<file path="src/rtl/debounce_one_shot_if.sv">
// Button-side signal bundle for debounce_one_shot: raw button in, debounced
// level and interrupt pulse out.
interface debounce_one_shot_if;
  logic BTN;
  logic DB_OUT;
  logic ONE_SHOT;

  modport master (output BTN, input DB_OUT, input ONE_SHOT);
  modport slave  (input BTN, output DB_OUT, output ONE_SHOT);
endinterface

</file>
<file path="src/rtl/debounce_one_shot.sv">
// Pushbutton debouncer with a fixed-width one-shot interrupt pulse per accepted press.
// The raw button is double-flopped, then a Moore FSM qualifies press and release edges.
module debounce_one_shot #(
  parameter int DEBOUNCE_CYCLES = 500000,
  parameter int ONESHOT_LEN     = 2
) (
  input  logic                CLK,
  input  logic                RST,
  debounce_one_shot_if.slave  bus
);

  localparam int DCW = $clog2(DEBOUNCE_CYCLES + 1);
  localparam int PCW = $clog2(ONESHOT_LEN + 1);
  localparam logic [DCW-1:0] DC_MAX = DCW'(DEBOUNCE_CYCLES);
  localparam logic [PCW-1:0] PL_MAX = PCW'(ONESHOT_LEN);

  typedef enum logic [2:0] {
    IDLE,
    PRESS_WAIT,
    PULSE,
    HELD,
    RELEASE_WAIT
  } state_t;

  state_t         state_reg;
  logic           s1_reg;
  logic           s2_reg;
  logic [DCW-1:0] cnt_reg;
  logic [PCW-1:0] pcnt_reg;
  logic           db_out_reg;
  logic           one_shot_reg;

  // Outputs are updated alongside the state so they match the state just entered.
  always_ff @(posedge CLK) begin
    if (RST) begin
      state_reg    <= IDLE;
      s1_reg       <= 1'b0;
      s2_reg       <= 1'b0;
      cnt_reg      <= '0;
      pcnt_reg     <= '0;
      db_out_reg   <= 1'b0;
      one_shot_reg <= 1'b0;
    end else begin
      s1_reg <= bus.BTN;
      s2_reg <= s1_reg;

      case (state_reg)
        IDLE: begin
          if (s2_reg) begin
            state_reg <= PRESS_WAIT;
            cnt_reg   <= DCW'(1);
          end
        end

        PRESS_WAIT: begin
          if (!s2_reg) begin
            state_reg <= IDLE;
            cnt_reg   <= '0;
          end else if (cnt_reg == DC_MAX) begin
            state_reg    <= PULSE;
            cnt_reg      <= '0;
            pcnt_reg     <= PCW'(1);
            one_shot_reg <= 1'b1;
            db_out_reg   <= 1'b1;
          end else begin
            cnt_reg <= cnt_reg + DCW'(1);
          end
        end

        // Input is deliberately ignored here so the pulse always runs full width.
        PULSE: begin
          if (pcnt_reg == PL_MAX) begin
            state_reg    <= HELD;
            pcnt_reg     <= '0;
            one_shot_reg <= 1'b0;
          end else begin
            pcnt_reg <= pcnt_reg + PCW'(1);
          end
        end

        HELD: begin
          if (!s2_reg) begin
            state_reg <= RELEASE_WAIT;
            cnt_reg   <= DCW'(1);
          end
        end

        RELEASE_WAIT: begin
          if (s2_reg) begin
            state_reg <= HELD;
            cnt_reg   <= '0;
          end else if (cnt_reg == DC_MAX) begin
            state_reg  <= IDLE;
            cnt_reg    <= '0;
            db_out_reg <= 1'b0;
          end else begin
            cnt_reg <= cnt_reg + DCW'(1);
          end
        end

        default: begin
          state_reg    <= IDLE;
          cnt_reg      <= '0;
          pcnt_reg     <= '0;
          db_out_reg   <= 1'b0;
          one_shot_reg <= 1'b0;
        end
      endcase
    end
  end

  assign bus.DB_OUT   = db_out_reg;
  assign bus.ONE_SHOT = one_shot_reg;

endmodule

</file>
<file path="src/flat_wrapper.sv">
// flat-port wrapper written by rule: the top's interface ports become plain ports
module debounce_one_shot_flat 
#(
  parameter int DEBOUNCE_CYCLES = 500000,
  parameter int ONESHOT_LEN     = 2
)
  (CLK, RST, bus_BTN, bus_DB_OUT, bus_ONE_SHOT);
  debounce_one_shot_if bus_i ();
  input  logic CLK;
  input  logic RST;
  input wire logic [$bits(bus_i.BTN)-1:0] bus_BTN;
  output wire logic [$bits(bus_i.DB_OUT)-1:0] bus_DB_OUT;
  output wire logic [$bits(bus_i.ONE_SHOT)-1:0] bus_ONE_SHOT;
  assign bus_i.BTN = bus_BTN;
  assign bus_DB_OUT = bus_i.DB_OUT;
  assign bus_ONE_SHOT = bus_i.ONE_SHOT;
  debounce_one_shot #(.DEBOUNCE_CYCLES(DEBOUNCE_CYCLES), .ONESHOT_LEN(ONESHOT_LEN)) u_core (.CLK(CLK), .RST(RST), .bus(bus_i));
endmodule
</file>
<file path="config.mk">
export PLATFORM = ihp-sg13g2
export DESIGN_NAME = debounce_one_shot_flat
export DESIGN_NICKNAME = d
export VERILOG_FILES = /design/src/rtl/debounce_one_shot_if.sv /design/src/rtl/debounce_one_shot.sv /design/src/flat_wrapper.sv
export SDC_FILE = /design/constraint.sdc
export NUM_CORES = 1
export LEC_CHECK = 0
export BUFFER_PORTS_ARGS = -buffer_cell sg13g2_buf_2
export CAP_MARGIN = 20
export CORE_ASPECT_RATIO = 0.8
export CORE_UTILIZATION = 55
export DETAILED_ROUTE_END_ITERATION = 8
export GPL_ROUTABILITY_DRIVEN = 0
export PLACE_DENSITY = 0.74
export SLEW_MARGIN = 15
export SYNTH_ARGS = -nofsm -noshare
export SYNTH_HDL_FRONTEND = slang
export SYNTH_SLANG_ARGS = --single-unit
</file>
<file path="constraint.sdc">
create_clock -name CLK -period 1.4 [get_ports CLK]
set_input_delay 0 -clock CLK [delete_from_list [all_inputs] [get_ports CLK]]
set_output_delay 0 -clock CLK [all_outputs]
set_load 0.02 [all_outputs]
</file>
==> results of run 1 <==
## power by group through the flow
stage	sequential [mW]	clock (mW)	combinational (mW)
final	1.11	0.306	0.134
after global routing	1.11	0.338	0.149
after global placement	1.12	0	0.122
after CTS	1.11	0.309	0.132
after detailed placement	1.13	0	0.128
after floorplan	1.12	0	0.0983
## worst max-delay path by stage
| stage | from | endpoint | depth (start not counted) |
|---|---|---|---|
| 2_1_floorplan | u_core.cnt_reg[4] | u_core.pcnt_reg[0] | 6 |
| 4_1_cts | u_core.s2_reg | u_core.cnt_reg[12] | 6 |
| 3_3_place_gp | u_core.s2_reg | u_core.cnt_reg[3] | 6 |
| 5_1_grt | u_core.cnt_reg[4] | u_core.pcnt_reg[0] | 6 |
| 6_report | u_core.cnt_reg[4] | u_core.state_reg[0] | 6 |
| 3_5_place_dp | u_core.s2_reg | u_core.cnt_reg[10] | 6 |
## layout make-up
type                       count  area (um^2)  area share
multi-input combinational    146         1490       0.440
sequential                    28         1370       0.405
tie                           28          203      0.0600
timing repair buffer          21          181      0.0536
clock buffer                   5         72.6      0.0214
inverter                      12         67.1      0.0198
## through the flow
stage / std cells / cell area, um^2 / setup slack (ns) / util
after detailed placement: 233 / 3280 / 0.0870 / 0.618
after floorplan: 223 / 3220 / 0.310 / -
after CTS: 240 / 3380 / 0.0626 / 0.637
after global routing: 240 / 3390 / 0.00418 / 0.638
final: 240 / 3390 / 0.117 / 0.638
after global placement: 233 / 3280 / 0.155 / 0.618
## routing by layer
layer | vias up | share of wire | global-route usage
Metal1 | 762 | - | -
Metal2 | 687 | 0.52 | 0.155
Metal3 | 36 | 0.45 | 0.0952
Metal4 | 0 | 0.027 | 0
Metal5 | - | 0 | 0
## critical path: stages, from the launching register on
cell	delay, ns
dfrbpq_1	0.21
or2_1	0.12
nor4_1	0.17
nand4_1	0.16
buf_1	0.16
a22oi_1	0.16
mux2_1	0.19
## logic make-up after synthesis
logic type / after synthesis / share of synthesized area
AOI/OAI and AO/OA: 18 / 0.0629
xor gates and xnor gates: 15 / 0.0719
buffers and inverters: 21 / 0.0539
DFF: 28 / 0.453
muxes: 3 / 0.0180
other: 1 / 0.00240
and+or+nand+nor: 110 / 0.338
## placed cells by master (no fill, tap or decap), types with 6 or more instances in the layout
cell type / Yosys / final
o21ai_1: 6 / 6
buf_2: 4 / 6
nand2_1: 11 / 11
inv_1: 11 / 11
nor2_1: 22 / 22
nor3_1: 9 / 9
nand3_1: 14 / 14
tiehi: 1 / 28
dfrbpq_1: 28 / 28
nor2b_1: 11 / 10
xor2_1: 9 / 9
xnor2_1: 6 / 6
nand4_1: 18 / 18
buf_1: 3 / 13
## timing repair
item / CTS / global route
gates resized for setup: 0 / 1
hold buffers: 2 / 0
hold endpoints to repair: 3 / 0
setup endpoints to repair: 0 / 6
==> qor.txt, run 1 <==
Top_reg_cell synth: dfrbpq_1
Status: finished clean
Number of port buffers: 4
Internal power: 1.28 mW
Hold depth: 1
Initial Util: 0.571
Worst Tran Pin Value: 0.260 ns
Die width: 118 um
Max Slew Vio Count: 0
Number of synthesized register bits: 28
Clock buffer depth: 2
Detailed Place HPWL: 3870 um
Iteration-0 DRC Markers: 82
Rel. slew slack: 0.896
Max reg flops: 19
Clock share of power: 0.198
Metal3 routed WL: 2290 um
Net switching power: 0.275 mW
Most frequent cell after synthesis: dfrbpq_1
CP arrival: 1.37 ns
Initial antenna violation count: 0
Hold/Removal Path Class: reg -> reg
Commonest cells in the netlist: dfrbpq_1, nor2_1, nand4_1, nand3_1
Element type at the critical path end: flip-flop
R2R depth: 6
First-pass GRT wire length: 8500 um
Filler instances: 276
Comb pwr share: 0.086
CTS sink count: 28
FF-to-FF setup slack: 0.12 ns
Crit-path max FO: 7
Vias: 1485
Die Ht: 101 um
Wirelength per Cell: 21.1 um
Net Sw Frac: 0.177
WL Metal4: 136 um
Register share of total power: 0.716
Clk_skew: 0.00905 ns
Global route overflow: 0
Std-Cell Rows: 17
CP startpoint kind: flip-flop
Maximum resistive drop on vdd: 4.92 mV
Share of the synthesized area in the top cell type: 0.453
Die ar.: 0.0120 mm^2
Taps Inserted: 0
Drt via density: 6.19
ANT nets after route: 0
CTS clock-pin slew for the worst setup and hold paths: 0.05 ns
Worst Hold Launch: u_core.s1_reg
Core Footprint: 0.00531 mm^2
Fin crit share: 0.917
RSZ-0062 raised after global routing: false
GRT Total Usage: 0.0608
Share of the yosys chip area belonging to registers: 0.453
H-Tree Depth: 2
CTS Buf Count: 5
# diodes: 0
Total power: 1.55 mW
Max-fanout violation count: 0
Area delta synth->final: 11.8%
Fraction of final layout cells sized beyond drive strength 1: 0.0750
Hold Violations, Final: 0
Cell Area, Synth: 0.00303 mm^2
Mean Syn Cell Area: 15.5 um^2
Synth warn: 1
DRC Markers: 0
P per Cell Area: 458 mW/mm^2
Crit Reg-Reg Endpoint: u_core.state_reg[0]
Ports: 5
Worst Path Required: 1.48 ns
TNS Setup: 0 ns
Final wirelength: 5050 um
Max_cap viols: 0
CTS tree: built
Hold endpoint: u_core.s2_reg
Hold slack final: 0.264 ns
Postcts setup bufs: 0
Cell taking the most area after synthesis: dfrbpq_1
Metal2 Wirelength: 2630 um
P_leak: 131 nW
Vias in the first global route: 1473
Clock Latency Late Sink: 0.20 ns
Pre-antenna DRT Iters: 4
Distinct cells, synth: 33
Fin crit period: 1.28 ns
R2r startpoint: u_core.cnt_reg[4]
Max frequency: 0.779 GHz
Largest net degree at the start of global routing: 9
Kind of critical path: reg -> reg
Setup violators final: 0
Fin nets: 245
Area contributors post-synth: dfrbpq_1, nand4_1, nor2_1
Gate count of the mapped netlist: 196
Root Buffer: buf_4
Note: power is estimated with default switching activity, not from simulation.
==> inputs of run 2 (changes only) <==
--- a/config.mk
+++ b/config.mk
@@ -12,6 +12,7 @@
 export DETAILED_ROUTE_END_ITERATION = 8
 export GPL_ROUTABILITY_DRIVEN = 0
 export PLACE_DENSITY = 0.74
+export RECOVER_POWER = 100
 export SLEW_MARGIN = 15
 export SYNTH_ARGS = -nofsm -noshare
 export SYNTH_HDL_FRONTEND = slang
==> run 2 against run 1 <==
  * Via count decreased by 0.20%
  * Fmax about the same
  * Highest routed layer unchanged
  * Worst setup slack got worse by 0.00085 ns
  * Flip-flop and latch count unchanged
  * Design area decreased by 0.16%
  * Critical path depth unchanged
  * Hold slack about the same
  * Critical endpoint unchanged
==> qor.txt, run 2 (synthesis results as in run 1) <==
CTS clock-pin slew for the worst setup and hold paths: 0.05 ns (about the same)
CP arrival: 1.37 ns (about the same)
Clock Latency Late Sink: 0.20 ns (about the same)
Std-Cell Rows: 17 (unchanged)
# diodes: 0 (unchanged)
Filler instances: 279 (+1.1%)
RSZ-0062 raised after global routing: false
DRC Markers: 0 (unchanged)
Initial Util: 0.571 (unchanged)
Fin crit period: 1.28 ns (+0.000851 ns)
CP startpoint kind: flip-flop
Slowest cell on the critical path: dfrbpq_1
Final wirelength: 5070 um (+0.22%)
Element type at the critical path end: flip-flop
CTS Buf Count: 5 (unchanged)
Root Buffer: buf_4
Vias in the first global route: 1473 (unchanged)
Sequential cell area: 0.00137 mm^2 (unchanged)
CTS sink count: 28 (unchanged)
TNS Setup: 0 ns (unchanged)
Detailed Place HPWL: 3870 um (unchanged)
Fin nets: 245 (unchanged)
Taps Inserted: 0 (unchanged)
Clock buffer depth: 2 (unchanged)
Worst Tran Pin Value: 0.268 ns (+0.00780 ns)
Setup WS post-layout: 0.116 ns (-0.000851 ns)
Worst Path Required: 1.48 ns (about the same)
Max reg flops: 19 (unchanged)
Iteration-0 DRC Markers: 125 (+52%)
Number of port buffers: 4 (unchanged)
First-pass GRT wire length: 8500 um (unchanged)
Max_cap viols: 0 (unchanged)
Maximum resistive drop on vdd: 4.92 mV (about the same)
Setup slack at placement: 0.0870 ns (unchanged)
Slowest cell delay on critical path: 0.22 ns (about the same)
P per Cell Area: 459 mW/mm^2 (+0.13%)
Largest net degree at the start of global routing: 9 (unchanged)
Most frequent cells in the layout: dfrbpq_1, tiehi, nor2_1
Fraction of final layout cells sized beyond drive strength 1: 0.0625 (-0.0125)
Rel. slew slack: 0.893 (-0.00311)
Hold Violations, Final: 0 (unchanged)
Status: finished clean
Max frequency: 0.779 GHz (about the same)
Max Slew Vio Count: 0 (unchanged)
H-Tree Depth: 2 (unchanged)
Core Footprint: 0.00531 mm^2 (unchanged)
Fin area: 0.00338 mm^2 (-0.16%)
Initial antenna violation count: 0 (unchanged)
Total power: 1.55 mW (about the same)
CTS tree: built
Clk_skew: 0.00913 ns (+0.0000876 ns)
Die Ht: 101 um (unchanged)
ANT nets after route: 0 (unchanged)
P_leak: 130 nW (-0.19%)
Cells along the critical path: or2_1 > nor4_1 > nand4_1 > buf_1 > a22oi_1 > mux2_1
Pre-antenna DRT Iters: 4 (unchanged)
Drt via density: 6.18 (-0.20%)
Area post-placement: 0.00328 mm^2 (unchanged)
Fin crit share: 0.917 (about the same)
Max-fanout violation count: 0 (unchanged)
Kind of critical path: reg -> reg
Die width: 118 um (unchanged)
Crit-path max FO: 7 (unchanged)
Die ar.: 0.0120 mm^2 (unchanged)
GRT Total Usage: 0.0608 (unchanged)
Postcts setup bufs: 0 (unchanged)
Vias: 1482 (-0.20%)
Area of the multi-input gates: 0.00149 mm^2 (unchanged)
Global route overflow: 0 (unchanged)
Hold/Removal Path Class: reg -> reg
Wirelength per Cell: 21.1 um (+0.22%)
Area delta synth->final: 11.6%
Setup violators final: 0 (unchanged)
Ports: 5 (unchanged)
run 2: changes by cell type in the layout (fill, tap and decap cells not counted):
cell	change
buf_1	+3
buf_2	-3
run 2: power breakdown:
| part | switching (mW) | internal, mW | total [mW] |
|---|---|---|---|
| sequential | 0.0140 | 1.10 | 1.11 |
| combinational | 0.0868 | 0.0469 | 0.134 |
| clock | 0.174 | 0.133 | 0.306 |
run 2: cell type report:
class,instances,share of cell area
Timing Repair Buffer,21,0.0521
Tie cell,28,0.0601
Sequential cell,28,0.406
Multi-Input combinational cell,146,0.441
Clock buffer,5,0.0215
Inverter,12,0.0199
run 2: critical path, delay by kind of cell (launching register included):
family,cells,cell delay (ns)
and+or+nand+nor,3,0.45
DFF,1,0.22
muxes,1,0.19
AOI/OAI and AO/OA,1,0.16
buffers and inverters,1,0.16
run 2: repair_timing:
action	CTS	global route
hold buffers	2	0
endpoints found under the setup margin	0	6
gates resized for setup	0	1
hold endpoints to repair	3	0
run 2: metal layers:
layer | wire length [um] | part of all wire | vias up | track usage
Metal2 | 2640 | 0.52 | 684 | 0.155
Metal3 | 2290 | 0.45 | 36 | 0.0952
Metal4 | 137 | 0.027 | 0 | 0
Metal5 | 0 | 0 | - | 0
Metal1 | - | - | 762 | -
run 2: path summary, 6_finish.rpt:
kind | from | endpoint | slack, ns | cells after the start
setup / recovery | u_core.cnt_reg[4] | u_core.state_reg[0] | 0.12 | 6
hold / removal | u_core.s1_reg | u_core.s2_reg | 0.26 | 1
setup reg to reg | u_core.cnt_reg[4] | u_core.state_reg[0] | 0.12 | 6
hold reg to reg | u_core.s1_reg | u_core.s2_reg | 0.26 | 1
run 2: through the flow:
stage / instances / util / hold slack (ns)
final: 240 / 0.637 / 0.264
after global routing: 240 / 0.637 / 0.281
after CTS: 240 / 0.637 / 0.266
after detailed placement: 233 / 0.618 / 0.159
after global placement: 233 / 0.618 / 0.156
after floorplan: 223 / - / 0.0899
